<file path="config.mk">
export PLATFORM = asap7
export DESIGN_NAME = sar_search_ctrl
export DESIGN_NICKNAME = d
export VERILOG_FILES = /design/src/rtl/sar_search_ctrl.sv
export SDC_FILE = /design/constraint.sdc
export NUM_CORES = 1
export LEC_CHECK = 0
export ABC_CLOCK_PERIOD_IN_PS = 177
export BUFFER_PORTS_ARGS = -buffer_cell BUFx2_ASAP7_75t_R
export CORE_MARGIN = 1
export CORE_UTILIZATION = 55
export CORNER = BC
export DETAILED_ROUTE_END_ITERATION = 8
export GPL_TIMING_DRIVEN = 0
export MAX_ROUTING_LAYER = M5
export PLACE_DENSITY = 0.91
export SETUP_SLACK_MARGIN = 2.0
export SLEW_MARGIN = 20
export SYNTH_ARGS = -nofsm -noshare
export SYNTH_HDL_FRONTEND = slang
export SYNTH_SLANG_ARGS = --single-unit
</file>
<file path="constraint.sdc">
# times in ps, capacitances in fF
create_clock -name clk -period 177 [get_ports clk]
set_input_delay 44.25 -clock clk [delete_from_list [all_inputs] [get_ports clk]]
set_output_delay 44.25 -clock clk [all_outputs]
set_load 5 [all_outputs]
</file>
<file path="src/rtl/sar_search_ctrl.sv">
// Successive-approximation search controller driving an external 3-flag magnitude comparator.
// Optional flag sanity check enabled by defining SAR_FLAG_CHECK_EN.
module sar_search_ctrl #(
   parameter int unsigned W = 4
) (
   input  logic         clk,
   input  logic         reset,
   input  logic         start,
   input  logic         cmp_aeb,
   input  logic         cmp_agb,
   input  logic         cmp_alb,
   output logic [W-1:0] trial,
   output logic         busy,
   output logic         done,
   output logic [W-1:0] result,
   output logic         found,
   output logic         flag_err
);

   localparam int unsigned KW = (W > 1) ? $clog2(W) : 1;
   localparam logic [KW-1:0] K_MSB = KW'(W - 1);

   typedef enum logic [1:0] {
      ST_IDLE,
      ST_SEARCH,
      ST_VERIFY,
      ST_DONE
   } state_t;

   state_t          r_state;
   state_t          w_state_nxt;
   logic [W-1:0]    r_trial;
   logic [W-1:0]    r_acc;
   logic [KW-1:0]   r_k;
   logic [W-1:0]    r_result;
   logic            r_found;

   logic            w_flag_bad;
   logic            w_keep;
   logic            w_active;
   logic [W-1:0]    w_one_k;
   logic [W-1:0]    w_acc_nxt;
   logic [W-1:0]    w_trial_nxt;

`ifdef SAR_FLAG_CHECK_EN
   logic            r_flag_err;

   assign w_flag_bad = !$onehot({cmp_aeb, cmp_agb, cmp_alb});

   always_ff @(posedge clk or posedge reset) begin
      if (reset) begin
         r_flag_err <= 1'b0;
      end else if (r_state == ST_IDLE && start) begin
         r_flag_err <= 1'b0;
      end else if (w_active && w_flag_bad) begin
         r_flag_err <= 1'b1;
      end
   end

   assign flag_err = r_flag_err;
`else
   assign w_flag_bad = 1'b0;
   assign flag_err   = 1'b0;
`endif

   // Bit k survives on "less than", or when the comparator asserts nothing at all.
   assign w_keep      = (cmp_alb & ~cmp_agb) | ~(cmp_agb | cmp_alb);
   assign w_active    = (r_state == ST_SEARCH) || (r_state == ST_VERIFY);
   assign w_one_k     = W'(1) << r_k;
   assign w_acc_nxt   = w_keep ? r_trial : r_acc;
   assign w_trial_nxt = (r_k == '0) ? w_acc_nxt : (w_acc_nxt | (w_one_k >> 1));

   always_ff @(posedge clk or posedge reset) begin
      if (reset) begin
         r_state <= ST_IDLE;
      end else begin
         r_state <= w_state_nxt;
      end
   end

   always_comb begin
      w_state_nxt = r_state;
      case (r_state)
         ST_IDLE: begin
            if (start) begin
               w_state_nxt = ST_SEARCH;
            end
         end
         ST_SEARCH: begin
            if (w_flag_bad || cmp_aeb) begin
               w_state_nxt = ST_DONE;
            end else if (r_k == '0) begin
               w_state_nxt = ST_VERIFY;
            end
         end
         ST_VERIFY: w_state_nxt = ST_DONE;
         ST_DONE:   w_state_nxt = ST_IDLE;
         default:   w_state_nxt = ST_IDLE;
      endcase
   end

   always_comb begin
      busy = 1'b0;
      done = 1'b0;
      case (r_state)
         ST_SEARCH, ST_VERIFY: busy = 1'b1;
         ST_DONE:              done = 1'b1;
         default: ;
      endcase
   end

   always_ff @(posedge clk or posedge reset) begin
      if (reset) begin
         r_trial  <= '0;
         r_acc    <= '0;
         r_k      <= K_MSB;
         r_result <= '0;
         r_found  <= 1'b0;
      end else begin
         case (r_state)
            ST_IDLE: begin
               if (start) begin
                  r_acc    <= '0;
                  r_k      <= K_MSB;
                  r_trial  <= W'(1) << K_MSB;
                  r_result <= '0;
                  r_found  <= 1'b0;
               end
            end
            ST_SEARCH: begin
               if (w_flag_bad) begin
                  r_result <= r_acc;
                  r_found  <= 1'b0;
               end else if (cmp_aeb) begin
                  r_result <= r_trial;
                  r_found  <= 1'b1;
               end else begin
                  r_acc   <= w_acc_nxt;
                  r_trial <= w_trial_nxt;
                  if (r_k != '0) begin
                     r_k <= r_k - 1'b1;
                  end
               end
            end
            ST_VERIFY: begin
               r_result <= r_acc;
               r_found  <= cmp_aeb & ~w_flag_bad;
            end
            default: ;
         endcase
      end
   end

   assign trial  = r_trial;
   assign result = r_result;
   assign found  = r_found;

endmodule

</file>
* After elaboration in Yosys (flattened, before gate mapping)
Cells that the tools add are included.
** Word-level totals
- Bits of input ports :: 6
- Register bits :: 17
- Word-level logic and storage cells :: 55
** Operators by class
- Mux-type cells :: 23
- Add/sub/neg operators :: 1
- Eq/ne operators :: 8
- Bitwise logic cells :: 6
- Shifts and indexed selects :: 1
- Reductions and logical operators :: 10
** Operator list (number)
- two-way mux 4 bit :: 7
- one-hot mux 4 bit (2 select lines) :: 2
- two-way mux 2 bit :: 6
- one-hot mux 4 bit (3 select lines) :: 1
- one-hot mux 2 bit (4 select lines) :: 1
- inequality test 2 bit (second input constant) :: 3
- AND reduction 3 bit :: 2
- == test 2 bit (second input constant) :: 2
- zero test 2 bit :: 2
- two-way mux 1 bit :: 4
- bitwise OR 4 x 3 -> 4 bit :: 1
- one-hot mux 2 bit (2 select lines) :: 1
- AND reduction 4 bit :: 1
- nonzero test 2 bit :: 2
- left shift 1 x 2 -> 4 bit (first input constant) :: 1
- inequality test 3 x 2 -> 1 bit (second input constant) :: 1
- one-hot mux 1 bit (3 select lines) :: 1
- nonzero test 3 bit :: 1
- == test 2 x 1 -> 1 bit (second input constant) :: 1
- inequality test 2 x 1 -> 1 bit (second input constant) :: 1
- NOT 1 bit :: 2
- bitwise OR 1 bit :: 2
- AND reduction 2 bit :: 1
- OR reduction 2 bit :: 1
- other kinds (2) :: 2

* Logic depth before layout (Yosys ltp)
Gate-level depths: netlist of the first run.
- Depth after elaboration :: 8
- Depth in mapped cells :: 5
- Gate-level depth less buffers :: 4

* Least setup slack after synthesis of the first run
No wires, ideal clock.
- Path type :: reg2reg
- Start point :: register r_state[0]
- End point :: register r_result[0], in the netlist result[0]
- Arrival :: 136.6 ps
- Period minus slack after synthesis :: 151.8 ps
- Library setup time :: 15.2 ps
- Stages on the path, launching flop included :: 6
- Slack :: 25.2 ps
- Data required time :: 161.8 ps
- Path through :: DFFASRHQNx1 BUFx6f AO21x2 OA31x2 OA211x2 AOI21x1
** On the way
- Word-level cells in the longest chain between the ends :: 3
- Elaborated cells between the ends (all ways) :: 8
- Classes of those cells :: eq/ne (4); mux (1); reduce/logical (3)
** RTL lines
- start, declared :: RTL line 30 : state_t r_state;
- start signal, assigned :: RTL line 77 : r_state <= w_state_nxt;
- == test 2 x 1 -> 1 bit (tied with other cells) :: RTL line 120 : case (r_state)
- inequality test 2 bit (no line) or nonzero test 3 bit (tied branches)
- AND reduction 3 bit (no line)
- end signal, assigned :: RTL line 132 : r_result <= r_acc;
- end signal, assigned :: RTL line 135 : r_result <= r_trial;
- end signal, assigned :: RTL line 146 : r_result <= r_acc;
- end, declared :: RTL line 35 : logic [W-1:0] r_result;
Several ways; a longest one is shown, not always the timed one.
A chain may end at the register's enable or synchronous reset.

* Final worst setup path of the first run
- Start point :: register r_state[1]
- End point :: output port busy
** On the way
- Word-level cells in the longest chain between the ends :: 3
- Elaborated cells between the ends (all ways) :: 4
- Classes of those cells :: eq/ne (2); mux (1); reduce/logical (1)
** RTL lines
- == test 2 x 1 -> 1 bit or == test 2 bit (tied branches) :: RTL line 105 : case (r_state)
- OR reduction 2 bit * :: RTL line 105
- two-way mux 1 bit * :: RTL line 105
- end, declared :: RTL line 13 : output logic busy,
Mark *: on every way between the ends. The rest lies on a longest branch, timed or not.

==> metrics.md, run 1 <==
| Metric | Value |
|---|---|
| Top post-synthesis cells by area | `DFFASRHQNx1 48%, INVx1 5.8%, OAI22x1 5.4%` |
| Routed vias | `slightly below 1000` |
| Sequential share of power | `0.310` |
| Final WS setup | `-5.33 ps` |
| CTS Sinks | `17` |
| Syn Inst Count | `between 90 and 100` |
| Root Buffer | `BUFx2` |
| CTS Buf Count | `3` |
| PwrDens | `55400 nW/um^2` |
| Largest area contributor in the netlist | `DFFASRHQNx1` |
| Max-cap violation count | `0` |
| Post-layout util | `0.728` |
| Worst Skew | `2.13 ps` |
| CP peak stage delay | `48 ps` |
| Max-slew violations | `0` |
| Fmax | `5480 MHz` |
| Hold slack | `~31 ps` |
| Row cnt | `18` |
| H-Tree Depth | `1` |
| Startpoint of the worst hold path | `cmp_aeb` |
| Worst-margin pin slew | `105 ps` |
| R2R Path Start | `r_state[0]` |
| CP endpoint kind | `output port` |
| Worst Path Arrival | `138 ps` |
| Overflow after GRT | `0` |
| RSZ-0062 raised after global routing | `yes` |
| Die H | `6.95 um` |
| Die area | `about 48 um^2` |
| R2r endpoint | `r_acc[1]` |
| Worst Hold End | `found` |
| Bufs and invs on worst path | `2` |
| Post-synth cell types | `25` |
| Type of the most critical hold path | `input pin to flip-flop` |
| Design Area, Final | `17.4 um^2` |
| Most common cell on crit path | `BUFx6f` |
| Placed Area | `16.3 um^2` |
| Violated checks | `negative setup slack` |
| Setup violators final | `2` |
| Synth cell count leaders | `18 x INVx1, 17 x DFFASRHQNx1, 8 x OR3x1` |
| CTS tree | `built` |
| Worst vdd ir | `0.0247 V` |
| DR WL/cell | `1.44 um` |
| Int Power | `0.000540 W` |
| Initial Utilization | `0.565` |
| Crit path cell chain | `BUFx6f, XOR2x2, BUFx6f` |
| Post-synth top area share | `0.477` |
| Post-synth ARST share | `1.00` |
| N_diodes | `0` |
| Status | `finished, violations left` |
| Required @ worst endpoint | `about 130 ps` |
| CTS Hold Bufs | `0` |
| Buffers on Ports | `14` |
| CP Depth | `3` |
| Period utilization | `1.03` |
| DR iter-0 viols | `18` |
| Syn avg cell area | `between 0.1 and 0.15 um^2` |
| Via density per instance | `5.76` |
| Worst skew pair latency | `roughly 33 ps` |
| Final wirelength | `~240 um` |
| Global-route wire length before repair | `416 um` |
| GRT Overall Usage | `0.0879` |
| Nets | `140` |
| R2R Setup Slk | `8 ps` |
| Max-slew headroom | `0.671` |
| Clock tree buffer depth | `2` |
| Vias in the first global route | `roughly 900` |
| DRC Markers | `0` |
| Leading cell type by number of instances after synthesis | `INVx1` |
| IO Count | `18` |
| Fraction of layout cells with a size suffix above 1 | `0.338` |
| Pre-Repair DR Iteration Count | `2` |
| Reg2reg path depth | `6` |
| Number of routed nets with antenna violations | `0` |
| Worst Path Max Fanout | `3` |
| Leak | `a little under 8 nW` |
| GP Congestion | `between 0.5 and 0.6` |
| Main synth FF type | `DFFASRHQNx1` |
| Post-DP HPWL | `179 um` |
| Core area | `between 20 and 25 um^2` |
| Syn-to-layout area delta | `28.8%` |
| Clock share of power | `0.078` |
| Placement Setup Slack | `approximately 12 ps` |
| Critical-path top delay cell | `DFFASRHQNx1` |
| CP Class | `flip-flop to output port` |
| Yosys reg bits | `17` |
| CTS clock-pin slew for the worst setup and hold paths | `21 ps` |
| Final hold violation count | `0` |
| Largest net degree at the start of global routing | `18` |
| Delay-heaviest family, CP | `flip-flops` |
| Synthesized area | `13.5 um^2` |
| Hold depth | `2` |
| Final worst path period need | `182 ps` |
| Psw | `0.000423 W` |
| Worst setup SP type | `flip-flop` |
| Register area share after synthesis | `0.477` |
| Die Wd | `6.95 um` |
| Sw Ratio | `0.440` |
| Logic pwr share | `0.612` |
| YS warnings | `1` |
-- cells by family after synthesis --
kind of cell	count (synthesis)	share of synthesized area
compound gates	32	0.294
xor+xnor	1	0.0119
buf+inv	23	0.0918
flops	17	0.477
other cells	2	0.00648
simple gates	18	0.119
-- stage by stage --
| stage | cells | power (W) | TNS [ps] |
|---|---|---|---|
| after global routing | 169 | 0.000997 | -18.4 |
| after CTS | 168 | 0.000963 | -10.9 |
| after global placement | 159 | 0.000816 | 0 |
| after floorplan | 109 | 0.000730 | 0 |
| after detailed placement | 159 | 0.000825 | 0 |
| final | 169 | 0.000963 | -7.73 |
-- layer usage --
layer	global-route usage	wire (um)	vias up
M7	-	0	-
M6	-	0	0
M5	0.0322	10	0
M4	0.0170	21	11
M3	0.133	122	75
M2	0.149	87	513
M1	-	-	375
-- worst max path at each step --
stage | slack (ps) | startpoint | to
3_3_place_gp | 13 | r_state[1] | busy
6_report | -5 | r_state[1] | busy
3_5_place_dp | 12 | r_state[1] | busy
2_1_floorplan | 25 | r_state[0] | result[0]
5_1_grt | -10 | r_state[1] | busy
4_1_cts | -6 | r_state[0] | busy
-- worst register-to-register path, stage by stage, from the launching register on --
cell	delay [ps]
DFFASRHQNx1	52
BUFx3	21
BUFx6f	15
OR3x1	22
BUFx6f	16
OR2x6	21
OAI22x1	9
-- area by class of cell --
class	instances	area, um^2
clock buffers	4	0.292
fillers	122	6.49
well taps	36	1.05
inverters	18	0.787
plain buffers	4	0.437
tie cells	18	0.787
repair buffers	21	1.78
flip-flops and latches	17	6.44
multi-input cells	51	5.82
-- what timing repair did --
item	4_1_cts	5_1_grt
resized for setup	9	1
pin swaps	3	1
setup buffers	5	2
setup endpoints to repair	2	9
-- cells in the final DEF (no fill, tap or decap), types with 4 or more instances in the layout --
cell type | netlist | final
BUFx6f | 1 | 4
AOI21x1 | 4 | 4
BUFx2 | 3 | 18
OA211x2 | 4 | 4
TIEHIx1 | 1 | 17
NAND2x1 | 4 | 4
OA21x2 | 5 | 5
DFFASRHQNx1 | 17 | 17
OAI22x1 | 5 | 5
BUFx3 | 1 | 7
OR3x1 | 8 | 8
INVx1 | 18 | 18
-- state kept, by name (all words and copies together), names as in the netlist --
register,flops
r_k,2
r_state,2
r_acc,4
result,4
trial,4
found,1
-- power by group through the flow --
stage | clock network (W) | registers (W) | logic, W
after global placement | 0 | 0.000301 | 0.000515
after global routing | 0.0000783 | 0.000305 | 0.000613
final | 0.0000749 | 0.000299 | 0.000589
after floorplan | 0 | 0.000293 | 0.000437
after CTS | 0.0000746 | 0.000297 | 0.000591
after detailed placement | 0 | 0.000302 | 0.000523
Note: power is estimated with default switching activity, not from simulation.
==> run 2: changes to the inputs <==
- CELL_PAD_IN_SITES_DETAIL_PLACEMENT: not set -> 1
- CELL_PAD_IN_SITES_GLOBAL_PLACEMENT: not set -> 1
- CORE_UTILIZATION: 55 -> 44
- PLACE_DENSITY: 0.91 -> 0.9
==> run 2 against run 1 <==
  * The flow still finishes with violations (negative setup slack)
  * Flip-flop and latch count stayed put
  * Core utilization fell by 12 points
  * Clock-buffer cell count unchanged
  * Final area grew 3.8%
  * Largest power group unchanged
  * Non-clock buffer count increased by 5
==> metrics.md, run 2 (synthesis gave the netlist of run 1 again) <==
| Metric | Value |
|---|---|
| Logic pwr share | `0.631 (was 0.612)` |
| Area of the multi-input gates | `5.82 um^2 (unchanged)` |
| Worst vdd ir | `0.0307 V (was 0.0247 V)` |
| CP endpoint kind | `output port (unchanged)` |
| Violated checks | `negative setup slack (unchanged)` |
| Sw Ratio | `0.437 (was 0.440)` |
| Routed vias | `1040 (was 974)` |
| Area occupied by registers | `6.44 um^2 (unchanged)` |
| Nets | `145 (was 140)` |
| Post-layout util | `0.607 (was 0.728)` |
| Die Wd | `7.54 um (was 6.95 um)` |
| Max-slew headroom | `0.657 (was 0.671)` |
| Largest net degree at the start of global routing | `18 (unchanged)` |
| Final hold violation count | `0 (unchanged)` |
| Pre-Repair DR Iteration Count | `2 (unchanged)` |
| Hold slack | `32.4 ps (was 30.7 ps)` |
| Via density per instance | `5.84 (was 5.76)` |
| CTS clock-pin slew for the worst setup and hold paths | `21 ps (about the same)` |
| CTS Sinks | `17 (unchanged)` |
| IO Count | `18 (unchanged)` |
| Psw | `0.000444 W (was 0.000423 W)` |
| Worst Path Arrival | `140 ps (was 138 ps)` |
| Fmax | `5420 MHz (was 5480 MHz)` |
| Overflow after GRT | `0 (unchanged)` |
| PwrDens | `56200 nW/um^2 (was 55400 nW/um^2)` |
| Syn-to-layout area delta | `33.7% (was 28.8%)` |
| GP Congestion | `0.511 (was 0.503)` |
| Setup TNS | `-12.0 ps (was -7.73 ps)` |
| Leading cell types in the layout, fill and taps excluded | `18 x BUFx2, 17 x INVx1, 17 x DFFASRHQNx1, 17 x TIEHIx1, 10 x BUFx3 (was 18 x INVx1, 18 x BUFx2, 17 x DFFASRHQNx1, 17 x TIEHIx1, 8 x OR3x1)` |
| Worst Skew | `2.03 ps (was 2.13 ps)` |
| CTS Buf Count | `3 (unchanged)` |
| DR WL/cell | `1.70 um (was 1.44 um)` |
| Most common cell after layout, fill and taps aside | `BUFx2` |
| Post-DP HPWL | `201 um (was 179 um)` |
| DRC Markers | `0 (unchanged)` |
| Required @ worst endpoint | `133 ps (about the same)` |
| Buffers on Ports | `14 (unchanged)` |
| Fill count | `231 (was 122)` |
| Vias in the first global route | `1025 (was 901)` |
| Worst Path Max Fanout | `3 (unchanged)` |
| Root Buffer | `BUFx2 (unchanged)` |
| Row cnt | `20 (was 18)` |
| Worst skew pair latency | `32 ps (was 33 ps)` |
| N_diodes | `0 (unchanged)` |
| CP Class | `flip-flop to output port (unchanged)` |
| Status | `finished, violations left (unchanged)` |
| Design Area, Final | `18.1 um^2 (was 17.4 um^2)` |
| Clock share of power | `0.074 (was 0.078)` |
| Pwr Total | `0.00101 W (was 0.000963 W)` |
| Type of the most critical hold path | `input pin to flip-flop (unchanged)` |
| RSZ-0062 raised after global routing | `yes (unchanged)` |
| CTS tree | `built (unchanged)` |
| Clock tree buffer depth | `2 (unchanged)` |
| Placed Area | `16.4 um^2 (was 16.3 um^2)` |
| Fraction of layout cells with a size suffix above 1 | `0.370 (was 0.338)` |
| Setup violators final | `2 (unchanged)` |
| H-Tree Depth | `1 (unchanged)` |
| Period utilization | `1.04 (was 1.03)` |
| Final wirelength | `303 um (was 243 um)` |
| Sequential share of power | `0.295 (was 0.310)` |
| Max-slew violations | `0 (unchanged)` |
| Worst-margin pin slew | `110 ps (was 105 ps)` |
| Global-route wire length before repair | `498 um (was 416 um)` |
| DR iter-0 viols | `30 (was 18)` |
| Core area | `29.7 um^2 (was 23.9 um^2)` |
| Final WS setup | `-7.34 ps (was -5.33 ps)` |
| Die H | `7.54 um (was 6.95 um)` |
| Initial Utilization | `0.454 (was 0.565)` |
| GRT Overall Usage | `0.0886 (was 0.0879)` |
| Leak | `8.15 nW (was 7.68 nW)` |
| Final worst path period need | `184 ps (was 182 ps)` |
| Die area | `56.8 um^2 (was 48.4 um^2)` |
| Int Power | `0.000571 W (was 0.000540 W)` |
| Number of routed nets with antenna violations | `0 (unchanged)` |
| Max-cap violation count | `0 (unchanged)` |
| Worst setup SP type | `flip-flop (unchanged)` |
run 2: changes by cell type in the layout (fill, tap and decap cells not counted), sizes merged:
cell,before,now
BUF,29,34
run 2: per-stage QoR:
step,instances,setup WS (ps)
final,178,-7.34
after global routing,178,-11.2
after CTS,172,-6.53
after detailed placement,163,11.2
after global placement,163,12.0
after floorplan,109,25.2
run 2: cell type report:
type | instances | area share
buffer | 5 | 0.0323
clock buffer | 4 | 0.0162
inverter | 18 | 0.0444
multi-input combinational | 51 | 0.322
sequential | 17 | 0.357
tap | 40 | 0.0646
tie | 18 | 0.0436
timing repair buffer | 25 | 0.120
run 2: routing by layer:
layer  GRT usage  wire length [um]
M7             -                 0
M6             -                 0
M5        0.0220                 8
M4        0.0151                22
M3         0.150               164
M2         0.142               108
run 2: what timing repair did:
| action | CTS | global route |
|---|---|---|
| setup buffers | 5 | 6 |
| resized for setup | 10 | 2 |
| pin swaps | 3 | 3 |
| endpoints found under the setup margin | 2 | 11 |
| hold buffers | 0 | 0 |
run 2: worst paths after layout:
path	cells past startpoint	to	startpoint	slack [ps]
setup / recovery	3	busy	r_state[0]	-7
setup reg to reg	7	r_acc[3]	r_state[0]	0.1
hold / removal	2	found	cmp_aeb	32
max in group asynchronous	2	r_k[0]	reset	99
hold reg to reg	1	result[1]	result[1]	40
min in group asynchronous	2	found	reset	34
run 2: power groups by stage:
stage	sequential, W	combinational (W)	clock [W]
3_5_place_dp	0.000304	0.000526	0
5_1_grt	0.000303	0.000666	0.0000797
4_1_cts	0.000299	0.000597	0.0000759
2_1_floorplan	0.000293	0.000437	0
6_report	0.000299	0.000641	0.0000752
3_3_place_gp	0.000302	0.000517	0
run 2: critical path: stages, from the launching register on:
cell and delay [ps]:
DFFASRHQNx1 49, BUFx6f 17, XOR2x2 26, BUFx6f 15
==> run 3: changes to the inputs <==
--- a/config.mk
+++ b/config.mk
@@ -18,3 +18,2 @@
 export PLACE_DENSITY = 0.9
-export SETUP_SLACK_MARGIN = 2.0
 export SLEW_MARGIN = 20
==> constraint.sdc (replaced) <==
# times in ps, capacitances in fF
create_clock -name clk -period 177 [get_ports clk]
set_input_delay 35.4 -clock clk [delete_from_list [all_inputs] [get_ports clk]]
set_output_delay 35.4 -clock clk [all_outputs]
set_load 5 [all_outputs]
==> run 3 against run 2 <==
  * Hold slack got worse by 9.2 ps
  * The run now ends clean
  * Final area fell by 3.6%
  * Combinational power shrank 7.5%
  * Worst setup slack better by 8.2 ps
  * Highest routed layer unchanged
  * Sequential share of layout area grew 1.3 points
  * Clock-buffer cell count stayed put
  * Largest cell class unchanged
==> metrics.md, run 3 (synthesis gave the netlist of run 1 again) <==
| Metric | Value |
|---|---|
| Clock tree buffer depth | `2 (unchanged)` |
| Worst vdd ir | `0.0300 V (was 0.0307 V)` |
| RSZ-0062 raised after global routing | `yes (unchanged)` |
| Pwr Total | `0.000968 W (was 0.00101 W)` |
| Syn-to-layout area delta | `28.8% (was 33.7%)` |
| N_diodes | `0 (unchanged)` |
| CTS tree | `built (unchanged)` |
| Number of routed nets with antenna violations | `0 (unchanged)` |
| Placed Area | `16.4 um^2 (unchanged)` |
| Area occupied by registers | `6.44 um^2 (unchanged)` |
| Leak | `7.29 nW (was 8.15 nW)` |
| M3 wire len | `141 um (was 164 um)` |
| Core area | `29.7 um^2 (unchanged)` |
| Placement Setup Slack | `18.8 ps (was 11.2 ps)` |
| Worst setup SP type | `flip-flop (unchanged)` |
| IO Count | `18 (unchanged)` |
| Area of the multi-input gates | `5.73 um^2 (was 5.82 um^2)` |
| Setup violators final | `0 (was 2)` |
| Period utilization | `0.995 (was 1.04)` |
| CP Class | `flip-flop to output port (unchanged)` |
| Initial Utilization | `0.454 (unchanged)` |
| Worst Path Arrival | `141 ps (was 140 ps)` |
| DR iter-0 viols | `51 (was 30)` |
| Buffers on Ports | `14 (unchanged)` |
| M2 WL | `105 um (was 108 um)` |
| Via density per instance | `5.72 (was 5.84)` |
| R2R Path Start | `r_state[0] (unchanged)` |
| PwrDens | `55600 nW/um^2 (was 56200 nW/um^2)` |
| Final WS setup | `0.851 ps (was -7.34 ps)` |
| Post-DP HPWL | `201 um (unchanged)` |
| Overflow after GRT | `0 (unchanged)` |
| Worst skew pair latency | `33 ps (was 32 ps)` |
| Fill count | `229 (was 231)` |
| Cell Count, Final, Fillers Out | `173 (was 178)` |
| Reg2reg path depth | `6 (was 7)` |
| Global-route wire length before repair | `469 um (was 498 um)` |
| Max-slew violations | `0 (unchanged)` |
| Status | `finished, final reports clean (was finished, violations left)` |
| Pre-Repair DR Iteration Count | `2 (unchanged)` |
| Hold slack | `23.2 ps (was 32.4 ps)` |
| Worst-margin pin slew | `110 ps (about the same)` |
| Leading cell types in the layout, fill and taps excluded | `18 x INVx1, 18 x BUFx2, 17 x DFFASRHQNx1, 17 x TIEHIx1, 8 x OR3x1 (was 18 x BUFx2, 17 x INVx1, 17 x DFFASRHQNx1, 17 x TIEHIx1, 10 x BUFx3)` |
| CTS Sinks | `17 (unchanged)` |
| Worst Skew | `1.89 ps (was 2.03 ps)` |
| Max-slew headroom | `0.657 (about the same)` |
| Final hold violation count | `0 (unchanged)` |
| CTS clock-pin slew for the worst setup and hold paths | `22 ps (was 21 ps)` |
| Hold depth | `2 (unchanged)` |
| Row cnt | `20 (unchanged)` |
| Startpoint of the worst hold path | `cmp_aeb (unchanged)` |
| Design Area, Final | `17.4 um^2 (was 18.1 um^2)` |
| Die area | `56.8 um^2 (unchanged)` |
| Root Buffer | `BUFx2 (unchanged)` |
| Final worst path period need | `176 ps (was 184 ps)` |
| Nets | `140 (was 145)` |
| CTS Buf Count | `3 (unchanged)` |
| Worst Hold End | `found (unchanged)` |
| DR WL/cell | `1.58 um (was 1.70 um)` |
| Die Wd | `7.54 um (unchanged)` |
| Routed vias | `989 (was 1040)` |
| Max-cap violation count | `0 (unchanged)` |
| Fraction of layout cells with a size suffix above 1 | `0.338 (was 0.370)` |
| Required @ worst endpoint | `142 ps (was 133 ps)` |
| R2R Setup Slk | `5 ps (was 0.1 ps)` |
| Fmax | `5680 MHz (was 5420 MHz)` |
| Largest net degree at the start of global routing | `18 (unchanged)` |
| GRT Overall Usage | `0.0835 (was 0.0886)` |
| Type of the most critical hold path | `input pin to flip-flop (unchanged)` |
| Post-Place Cells | `163 (unchanged)` |
| Worst Path Max Fanout | `3 (unchanged)` |
| Final wirelength | `274 um (was 303 um)` |
| DRC Markers | `0 (unchanged)` |
| Die H | `7.54 um (unchanged)` |
| GP Congestion | `0.511 (unchanged)` |
| M4 WL | `20 um (was 22 um)` |
| R2r endpoint | `result[1] (was r_acc[3])` |
| Vias in the first global route | `1008 (was 1025)` |
| CP endpoint kind | `output port (unchanged)` |
| H-Tree Depth | `1 (unchanged)` |
## run 3: cell types whose count changed in the layout (fill, tap and decap cells not counted)
cell and delta:
BUFx6f -2, OR2x6 -1, BUFx3 -3, INVx2 -1, INVx1 +1, OR2x2 +1
## run 3: routing by layer
layer  global-route usage  up-vias  part of all wire
M7                      -        -                 0
M2                  0.136      554              0.38
M5                 0.0206        0             0.022
M6                      -        0                 0
M4                 0.0165       11             0.073
M1                      -      375                 -
M3                  0.138       49              0.51
## run 3: power breakdown
group	leakage, nW	total (W)	internal (W)	switching [W]
clock network	0.174	0.0000764	0.0000302	0.0000462
registers	1.93	0.000299	0.000232	0.0000664
logic	5.19	0.000593	0.000278	0.000315
total	7.29	0.000968	0.000541	0.000427
## run 3: metrics by stage
step                      utilization  TNS (ps)
after floorplan                     -         0
after global placement          0.551         0
after detailed placement        0.551         0
after CTS                       0.578         0
after global routing            0.585     -4.05
final                           0.585         0
## run 3: critical path: stages, from the launching register on
cell	delay (ps)
DFFASRHQNx1	50
BUFx6f	17
XOR2x2	26
BUFx6f	14
## run 3: layout make-up
class	count	area share
Tie cell	18	0.0453
Timing Repair Buffer	20	0.0956
Clock buffer	4	0.0168
Inverter	18	0.0453
Tap cell	40	0.0671
Sequential cell	17	0.370
Multi-Input combinational cell	51	0.329
Buffer	5	0.0302
## run 3: worst max-delay path by stage
| stage | endpoint | slack (ps) | from | cells past startpoint |
|---|---|---|---|---|
| after global placement | result[1] | 21 | r_state[0] | 5 |
| after CTS | busy | 0.6 | r_state[0] | 3 |
| final | busy | 0.9 | r_state[1] | 3 |
| after global routing | busy | -3 | r_state[1] | 3 |
| after detailed placement | result[0] | 19 | r_state[0] | 5 |
| after floorplan | result[0] | 25 | r_state[0] | 5 |
## run 3: repair_timing
item                                    CTS  global route
hold buffers                              0             0
pin swaps                                 0             1
setup buffers                             5             1
gates resized for setup                   3             4
endpoints found under the setup margin    2             2
